**src/rtl/ram_param_pkg.sv**
```systemverilog
// Shared constants for the parametrised single-port RAM.
//   ST_IDLE / ST_SWEEP : encoding of the one-bit controller state
//   RW_READ / RW_WRITE : encoding of the r_w_i access direction input
package ram_param_pkg;

  localparam logic ST_IDLE  = 1'b0;
  localparam logic ST_SWEEP = 1'b1;

  localparam logic RW_READ  = 1'b0;
  localparam logic RW_WRITE = 1'b1;

endpackage

```
**src/rtl/ram_param.sv**
```systemverilog
// Parametrised single-port synchronous RAM with registered read and a
// hardware sweep engine. The sweep clears every word on reset, or fills every
// word with ones on a preset request.
//
// Ports:
//   clk_i     clock, all state changes on posedge
//   clear_i   synchronous active-high reset; starts a zero sweep
//   en_i      access enable, ignored while busy
//   r_w_i     1 = write, 0 = read
//   addr_i    word address
//   in_i      write data
//   preset_i  request an all-ones sweep, sampled only when idle
//   out_o     registered read data, holds the last read value
//   valid_o   one-cycle pulse: out_o was updated by a read on the last edge
//   busy_o    sweep in progress
module ram_param
  import ram_param_pkg::*;
#(
  parameter int unsigned  WIDTH = 4,
  parameter int unsigned  DEPTH = 16,
  localparam int unsigned AW    = $clog2(DEPTH)
) (
  input  logic             clk_i,
  input  logic             clear_i,
  input  logic             en_i,
  input  logic             r_w_i,
  input  logic [AW-1:0]    addr_i,
  input  logic [WIDTH-1:0] in_i,
  input  logic             preset_i,
  output logic [WIDTH-1:0] out_o,
  output logic             valid_o,
  output logic             busy_o
);

  logic [WIDTH-1:0] mem [0:DEPTH-1];

  logic             state_q, state_d;
  logic [AW-1:0]    ptr_q, ptr_d;
  logic             fill_q, fill_d;
  logic             valid_q, valid_d;
  logic [WIDTH-1:0] out_q;

  logic             mem_we;
  logic [AW-1:0]    mem_waddr;
  logic [WIDTH-1:0] mem_wdata;
  logic             rd_en;

  // Next-state and memory port control; clear_i is applied in the registers
  // and additionally blocks every memory write and read on its edge.
  always_comb begin
    state_d   = state_q;
    ptr_d     = ptr_q;
    fill_d    = fill_q;
    valid_d   = 1'b0;
    mem_we    = 1'b0;
    mem_waddr = ptr_q;
    mem_wdata = {WIDTH{fill_q}};
    rd_en     = 1'b0;

    if (state_q == ST_SWEEP) begin
      mem_we = ~clear_i;
      ptr_d  = ptr_q + 1'b1;  // wraps to 0 after the last word
      if (ptr_q == AW'(DEPTH - 1)) begin
        state_d = ST_IDLE;
      end
    end else if (preset_i) begin
      // Preset wins over any access presented on the same edge.
      state_d = ST_SWEEP;
      ptr_d   = '0;
      fill_d  = 1'b1;
    end else if (en_i) begin
      if (r_w_i == RW_WRITE) begin
        mem_we    = ~clear_i;
        mem_waddr = addr_i;
        mem_wdata = in_i;
      end else if (r_w_i == RW_READ) begin
        rd_en   = ~clear_i;
        valid_d = 1'b1;
      end
    end
  end

  always_ff @(posedge clk_i) begin
    if (clear_i) begin
      state_q <= ST_SWEEP;
      ptr_q   <= '0;
      fill_q  <= 1'b0;
      valid_q <= 1'b0;
    end else begin
      state_q <= state_d;
      ptr_q   <= ptr_d;
      fill_q  <= fill_d;
      valid_q <= valid_d;
    end
  end

  always_ff @(posedge clk_i) begin
    if (clear_i) begin
      out_q <= '0;
    end else if (rd_en) begin
      out_q <= mem[addr_i];
    end
  end

  // Storage has no reset; the sweep defines its contents.
  always_ff @(posedge clk_i) begin
    if (mem_we) begin
      mem[mem_waddr] <= mem_wdata;
    end
  end

  assign out_o   = out_q;
  assign valid_o = valid_q;
  assign busy_o  = (state_q == ST_SWEEP);

endmodule

```
**config.mk**
```make
export PLATFORM = ihp-sg13g2
export DESIGN_NAME = ram_param
export DESIGN_NICKNAME = d
export VERILOG_FILES = /design/src/rtl/ram_param_pkg.sv /design/src/rtl/ram_param.sv
export SDC_FILE = /design/constraint.sdc
export NUM_CORES = 1
export LEC_CHECK = 0
export BUFFER_PORTS_ARGS = -buffer_cell sg13g2_buf_2
export CAP_MARGIN = 20
export CORE_MARGIN = 25
export CORE_UTILIZATION = 40
export CTS_BUF_LIST = sg13g2_buf_8
export CTS_CLUSTER_DIAMETER = 60
export DETAILED_ROUTE_END_ITERATION = 6
export PLACE_DENSITY = 0.63
export RECOVER_POWER = 100
export REMOVE_ABC_BUFFERS = 1
export SYNTH_ARGS = -nofsm -noshare
export SYNTH_HDL_FRONTEND = slang
export SYNTH_SLANG_ARGS = --single-unit
```
**constraint.sdc**
```tcl
create_clock -name clk_i -period 2.68 [get_ports clk_i]
set_input_delay 0 -clock clk_i [delete_from_list [all_inputs] [get_ports clk_i]]
set_output_delay 0 -clock clk_i [all_outputs]
set_load 0.005 [all_outputs]
```
==> results of run 1 <==
[kinds of logic (layout without fill, tap and decap cells)]
family | after synthesis | in the layout | synth area share [%]
muxes | 89 | 89 | 27.6
DFF | 75 | 75 | 54.2
and+or+nand+nor | 61 | 61 | 8.46
AOI/OAI and AO/OA | 37 | 37 | 5.66
buffers and inverters | 24 | 66 | 3.93
other | 1 | 75 | 0.107
[state kept, by name (all words and copies together) (netlist names)]
signal   flops
mem         64
out_o        4
ptr_q        4
busy_o       1
fill_q       1
valid_o      1
[through the flow]
step / power, mW / util (%) / setup WS, ns / area [um2] / cells
floorplan: 1.60 / - / 1.53 / 7090 / 343
CTS: 2.40 / 47.1 / 1.09 / 7840 / 403
finish: 2.39 / 46.9 / 0.994 / 7820 / 403
detailed placement: 1.63 / 44.3 / 1.11 / 7380 / 379
global route: 2.45 / 46.9 / 0.822 / 7820 / 403
global placement: 1.63 / 44.3 / 1.14 / 7380 / 379
[worst paths after layout]
kind / startpoint / end / slack [ns]
max: busy_o / mem[11][3] / 0.99
min: preset_i / ptr_q[0] / 0.06
max reg2reg: busy_o / mem[11][3] / 0.99
min reg2reg: out_o[0] / out_o[0] / 0.30
[per-layer routing]
metal	global-route usage [%]	vias to the layer above	share of wire, %	wire length [um]
Metal5	0	-	0	0
Metal4	0	0	3.5	405
Metal3	8.41	66	46	5310
Metal2	12.0	1148	50	5800
Metal1	-	1304	-	-
[cell type report]
type                       count  area, um2
fill                         952       8840
multi-input combinational    187       2830
sequential                    75       3670
clock buffer                  17        401
tie                           75        544
inverter                       6       34.5
timing repair buffer          38        314
clock inverter                 5       27.2
[power by group]
part | switching [mW] | internal, mW
clock | 0.300 | 0.466
combinational | 0.0465 | 0.0456
sequential | 0.00468 | 1.52
total | 0.351 | 2.03
[critical path: stages, from the launching register on]
cell and delay (ns):
dfrbpq_1 0.19, buf_1 0.13, nor3_1 0.35, nand3_1 0.27, a22oi_1 0.39, mux2_1 0.24
[placed cells by master, fill, tap and decap left out]
master	instances
mux2_1	76
o21ai_1	7
nor2_2	1
a22oi_1	16
buf_1	25
buf_8	17
nor3_1	4
nand3_1	7
and2_1	4
dlygate4sd3_1	2
nor2b_1	6
tiehi	75
or2_2	1
nor2_1	9
a21o_1	4
inv_1	10
buf_2	11
dfrbpq_1	75
a221oi_1	1
mux4_1	13
nand4_1	11
or4_1	2
a21oi_1	9
inv_2	1
or2_1	1
nand2_1	11
nand3b_1	4
==> impl_metrics.yaml, run 1 <==
drt:
  drtAntennaViolNets: 0
  via_per_inst: 6.25
  drtIter0Drc: 180
  firstDrtPassIters: 4
  totalWireLength_mm: 11.5
  vias: 2518
  drc: 0
  routedWlPerCell_um: 28.6
synth:
  yosysMostFrequentCell: "mux2_1"
  ys_seq_area_share_pct: 54.2
  ys_types: 28
  synth.top_cells.by_count: "76 x mux2_1, 75 x dfrbpq_1, 16 x a22oi_1"
  avgSynthCellArea_um2: 23.6
  synthTopCellsByArea: "dfrbpq_1 54%, mux2_1 20%, mux4_1 7.3%"
  ys_ff_latch: 75
  synth_top_area_share_pct: 54.2
  yosysWarnings: 1
  synth_top_cell_by_area: "dfrbpq_1"
  yosys_most_used_dff: "dfrbpq_1"
  synth_cells: 287
  syn-cell-area_mm2: 0.00678
clock_network:
  clock_latency_ns: 0.22
  root_buffer: "buf_8"
  postCtsSetupBuffers: 0
  cts_buffers: 17
  cts_hold_buffers: 2
  cts.sinks: 75
  clock_path_buffers: 2
  cts_resized: 0
  cts_tree: "done"
  htreeDepth: 4
  clkSlewWorstSetupHoldPaths_ns: 0.03
setup_path:
  cp-end-kind: "flip-flop"
  worstSetupStartpointType: "flip-flop"
  crit_type: "reg2reg"
  critPathRequiredTime_ns: 2.78
  arrival_ns: 1.79
  worstPathMaxFanout: 6
  r2r_cells: 5
hold_path:
  min_path_type: "in2reg"
  holdPathStages: 4
cells_and_area:
  syn2layout_area_growth_pct: 15.3
  drive_above_1_share_pct: 7.69
  nNetsFinal: 413
  antenna_cells: 0
grt:
  first_global_vias: 2662
  grt.overflow.total: 0
  grt_max_degree: 17
  antenna_found_initial: 0
  grt.total_usage_pct: 5.00
  grt_pass1_wl_mm: 18.2
floorplanning:
  core_area_mm2: 0.0167
  pin_count: 19
  die_area_mm2: 0.0325
  nWellTaps: 0
  start_util_pct: 40.7
  dieHeight_um: 180
  rows: 34
  die-width_um: 180
timing:
  worst_pin_slew_ns: 0.405
  holdWs_ns: 0.0586
  setup_viol: 0
  rsz0062_at_grt: "false"
  fmax_mhz: 593
  layout_min_cycle_time_ns: 1.69
  hold_viol: 0
  fin_crit_sh_pct: 62.9
  finalMaxSlewViolations: 0
  fin_skew_ns: 0.00413
  drv_fanout: 1
  max-slew-margin-rel_pct: 83.8
  tns_ns: 0
job:
  cap_viol_max_count: 0
place:
  io_buffers: 18
  dp.final_hpwl_mm: 8.80
  place_congestion: 0.458
pwr:
  p_leak_nw: 592
  ir_drop_mv: 1.97
  powerDensity_mw_per_mm2: 305
status:
  violations: "fanout limit"
  status: "complete, but fails checks"
No activity file was read; power rests on OpenSTA's default activity.
==> run 2: changes to the inputs <==
--- a/config.mk
+++ b/config.mk
@@ -12,7 +12,7 @@
 export CTS_BUF_LIST = sg13g2_buf_8
 export CTS_CLUSTER_DIAMETER = 60
 export DETAILED_ROUTE_END_ITERATION = 6
-export PLACE_DENSITY = 0.63
+export PLACE_DENSITY = 0.65
 export RECOVER_POWER = 100
 export REMOVE_ABC_BUFFERS = 1
 export SYNTH_ARGS = -nofsm -noshare
==> constraint.sdc (replaced) <==
create_clock -name clk_i -period 1.5 [get_ports clk_i]
set_input_delay 0 -clock clk_i [delete_from_list [all_inputs] [get_ports clk_i]]
set_output_delay 0 -clock clk_i [all_outputs]
set_load 0.005 [all_outputs]
==> impl_metrics.yaml, run 2 (synthesis results as in run 1) <==
timing:
  rsz0062_at_grt: "false"
  fin_crit_sh_pct: 93.8
  hold_viol: 0
  layout_min_cycle_time_ns: 1.41
  max-slew-margin-rel_pct: 86.3
  setup_viol: 0
  fmax_mhz: 711
  tns_ns: 0
  fin_skew_ns: 0.00286
  finalMaxSlewViolations: 0
  worst_pin_slew_ns: 0.344
  drv_fanout: 1
setup_path:
  reg2reg_to: "mem[14][1]"
  worstSetupStartpointType: "flip-flop"
  r2r_cells: 5
  critPathRequiredTime_ns: 1.60
  crit_type: "reg2reg"
  cp-end-kind: "flip-flop"
  reg2reg_setup_slack_ns: 0.09
  arrival_ns: 1.51
  worstPathMaxFanout: 7
  r2r_start: "busy_o"
  endpoint: "mem[14][1]"
  cp-startpoint: "busy_o"
clock_network:
  cts_hold_buffers: 0
  htreeDepth: 4
  cts.sinks: 75
  clock_path_buffers: 2
  cts_buffers: 17
  cts_resized: 0
  clkSlewWorstSetupHoldPaths_ns: 0.03
  clock_latency_ns: 0.22
  root_buffer: "buf_8"
  postCtsSetupBuffers: 0
  cts_tree: "done"
grt:
  first_global_vias: 2693
  grt_pass1_wl_mm: 18.6
  grt.overflow.total: 0
  grt.total_usage_pct: 5.10
  grt_max_degree: 17
  antenna_found_initial: 0
hold_path:
  min_path_type: "in2reg"
cells_and_area:
  largest_register_ff_count: 64
  layout_commonest_cell: "mux2_1"
  drive_above_1_share_pct: 8.33
  syn2layout_area_growth_pct: 15.8
  design_area_mm2: 0.00785
  antenna_cells: 0
  regMostFlops: "mem"
  nNetsFinal: 418
  filler_cell_count: 938
  layout_common_cells: "76 x mux2_1, 75 x dfrbpq_1, 75 x tiehi"
drt:
  routedWlPerCell_um: 28.9
  drc: 0
  via_per_inst: 6.19
  firstDrtPassIters: 5
  totalWireLength_mm: 11.8
  drtAntennaViolNets: 0
  drt-metal2-wl_mm: 6.32
  wl_metal3_mm: 5.19
  vias: 2524
  dr_wl_metal4_um: 286
  drtIter0Drc: 116
place:
  placed_area_mm2: 0.00743
  place_congestion: 0.456
  dp.final_hpwl_mm: 9.18
  io_buffers: 18
pwr:
  p_leak_nw: 592
  powerDensity_mw_per_mm2: 542
  ir_drop_mv: 4.41
floorplanning:
  nWellTaps: 0
  core_area_mm2: 0.0167
  die-width_um: 180
  die_area_mm2: 0.0325
  rows: 34
  start_util_pct: 40.7
  dieHeight_um: 180
  pin_count: 19
job:
  cap_viol_max_count: 0
status:
  status: "complete, but fails checks"
  violations: "fanout limit"
[run 2: layer usage]
layer	track usage (%)	vias up	part of all wire, %
Metal5	0	-	0.042
Metal4	0.122	2	2.4
Metal3	8.15	58	44
Metal2	12.6	1159	54
Metal1	-	1305	-
[run 2: area by class of cell]
class / instances / area [um2] / share of cell area (%)
inverters: 6 / 34.5 / 0.439
clock inverters: 5 / 27.2 / 0.347
flip-flops and latches: 75 / 3670 / 46.8
multi-input cells: 187 / 2830 / 36.1
tie cells: 75 / 544 / 6.93
clock buffers: 17 / 401 / 5.11
repair buffers: 43 / 336 / 4.28
[run 2: through the flow]
stage	std cells	setup WS (ns)	power [mW]	hold WS [ns]	utilization [%]
floorplan	343	0.346	2.85	0.0527	-
global placement	385	0.144	2.91	0.225	44.6
detailed placement	385	0.116	2.91	0.235	44.6
CTS	407	0.100	4.28	0.00506	47.2
global route	408	0.00713	4.37	0.0462	47.1
finish	408	0.0931	4.25	0.0188	47.1
[run 2: worst min-delay path by stage]
stage / slack, ns / endpoint / cells past startpoint / start
2_1_floorplan: 0.05 / ptr_q[1] / 1 / clear_i
3_3_place_gp: 0.23 / valid_o / 1 / valid_o
3_5_place_dp: 0.23 / valid_o / 1 / valid_o
4_1_cts: 0.005 / fill_q / 3 / preset_i
5_1_grt: 0.05 / fill_q / 3 / preset_i
6_report: 0.02 / fill_q / 3 / preset_i
[run 2: power by group]
part / switching, mW / total [mW] / internal, mW
Clock: 0.527 / 1.36 / 0.833
Sequential: 0.00877 / 2.73 / 2.72
Combinational: 0.0837 / 0.165 / 0.0809
[run 2: critical path: stages (launching register included)]
cell and delay (ns):
dfrbpq_1 0.26, buf_1 0.13, nor2b_1 0.15, nand3b_1 0.20, a22oi_1 0.32, mux2_1 0.23
==> run 3: changes to the inputs <==
--- a/config.mk
+++ b/config.mk
@@ -12,6 +12,7 @@
 export CTS_BUF_LIST = sg13g2_buf_8
 export CTS_CLUSTER_DIAMETER = 60
 export DETAILED_ROUTE_END_ITERATION = 6
+export MAX_ROUTING_LAYER = Metal4
 export PLACE_DENSITY = 0.65
 export RECOVER_POWER = 100
 export REMOVE_ABC_BUFFERS = 1
==> impl_metrics.yaml, run 3 (synthesis results as in run 1) <==
status:
  status: "complete, but fails checks"
  violations: "fanout limit"
cells_and_area:
  drive_above_1_share_pct: 8.33
  layout_common_cells: "76 x mux2_1, 75 x dfrbpq_1, 75 x tiehi"
  filler_cell_count: 938
  regMostFlops: "mem"
  multiInputGateArea_mm2: 0.00283
  seqCellArea_mm2: 0.00367
  largest_register_ff_count: 64
  layout_commonest_cell: "mux2_1"
  antenna_cells: 0
  nNetsFinal: 418
  syn2layout_area_growth_pct: 15.8
drt:
  drc: 0
  drtAntennaViolNets: 0
  vias: 2495
  dr_wl_metal4_um: 233
  totalWireLength_mm: 11.8
  drt-metal2-wl_mm: 6.32
  via_per_inst: 6.12
  routedWlPerCell_um: 28.8
  drtIter0Drc: 101
  firstDrtPassIters: 4
  wl_metal3_mm: 5.21
  topRoutingLayerUsed: "Metal4"
place:
  pre_cts_ws_ns: 0.116
  io_buffers: 18
  place_congestion: 0.556
  dp.final_hpwl_mm: 9.18
pwr:
  internal_power_mw: 3.63
  sw_frac_of_total_pct: 14.5
  p_sw_mw: 0.616
  p_leak_nw: 592
  clock_power_share_pct: 31.9
  fin_total_pwr_mw: 4.25
  ir_drop_mv: 4.39
  pwr-share-comb_pct: 3.9
  powerDensity_mw_per_mm2: 541
  seqPwrFrac_pct: 64.2
clock_network:
  cts_resized: 0
  htreeDepth: 4
  clkSlewWorstSetupHoldPaths_ns: 0.03
  postCtsSetupBuffers: 0
  cts_tree: "done"
  cts_buffers: 17
  cts.sinks: 75
  root_buffer: "buf_8"
  clock_latency_ns: 0.22
  cts_hold_buffers: 0
  clock_path_buffers: 2
setup_path:
  reg2reg_setup_slack_ns: 0.10
  critPathRequiredTime_ns: 1.60
  crit_path_top_delay_cell: "a22oi_1"
  crit_family: "simple AND/OR/NAND/NOR gates"
  crit_type: "reg2reg"
  worstPathMaxFanout: 7
  cp_cell_sequence: "buf_1 -> nor2b_1 -> nand3b_1 -> a22oi_1 -> mux2_1"
  crit_buf_inv: 1
  arrival_ns: 1.50
  cpPeakStageDelay_ns: 0.32
  worstSetupStartpointType: "flip-flop"
  cp-end-kind: "flip-flop"
grt:
  first_global_vias: 2718
  grt.overflow.total: 0
  grt_max_degree: 17
  grt_pass1_wl_mm: 18.6
  grt.total_usage_pct: 7.05
  antenna_found_initial: 0
timing:
  fin_crit_sh_pct: 93.3
  tns_ns: 0
  finalMaxSlewViolations: 0
  max-slew-margin-rel_pct: 86.6
  setup_viol: 0
  layout_min_cycle_time_ns: 1.40
  rsz0062_at_grt: "false"
  fin_skew_ns: 0.00244
  hold_viol: 0
  worst_pin_slew_ns: 0.335
  fmax_mhz: 715
  worst_slack_ns: 0.101
  drv_fanout: 1
floorplanning:
  nWellTaps: 0
  die_area_mm2: 0.0325
  rows: 34
  dieHeight_um: 180
  die-width_um: 180
  core_area_mm2: 0.0167
  pin_count: 19
  start_util_pct: 40.7
job:
  cap_viol_max_count: 0
hold_path:
  min_path_type: "in2reg"
[run 3: final cells by class]
type	count	share of cell area, %
Timing Repair Buffer	43	4.28
Tie cell	75	6.93
Clock buffer	17	5.11
Clock inverter	5	0.347
Inverter	6	0.439
Sequential cell	75	46.8
Multi-Input combinational cell	187	36.1
[run 3: tightest hold or removal path, cell delays in order]
cell     delay (ns)
buf_2          0.09
a21oi_1        0.08
nor2_1         0.04
[run 3: final timing paths]
path | start | end | cells past startpoint
worst max-delay path | busy_o | mem[14][1] | 5
worst min-delay path | preset_i | fill_q | 3
worst max register to register | busy_o | mem[14][1] | 5
worst min register to register | fill_q | fill_q | 2
[run 3: power by group through the flow]
| stage | sequential [mW] | combinational (mW) | clock (mW) |
|---|---|---|---|
| 4_1_cts | 2.73 | 0.161 | 1.39 |
| 5_1_grt | 2.73 | 0.178 | 1.47 |
| 3_3_place_gp | 2.75 | 0.160 | 0 |
| 6_report | 2.73 | 0.164 | 1.36 |
| 2_1_floorplan | 2.75 | 0.105 | 0 |
| 3_5_place_dp | 2.75 | 0.160 | 0 |
[run 3: through the flow]
stage / utilization, % / cell area [um2] / hold slack, ns / std cells
after floorplan: - / 7090 / 0.0527 / 343
after global placement: 44.6 / 7430 / 0.225 / 385
after detailed placement: 44.6 / 7430 / 0.235 / 385
after CTS: 47.2 / 7850 / 0.00506 / 407
after global routing: 47.1 / 7850 / 0.0462 / 408
final: 47.1 / 7850 / 0.0176 / 408
[run 3: layer usage]
metal	vias to the layer above	track usage [%]
Metal4	0	0.122
Metal5	-	-
Metal1	1307	-
Metal3	41	8.20
Metal2	1147	12.5
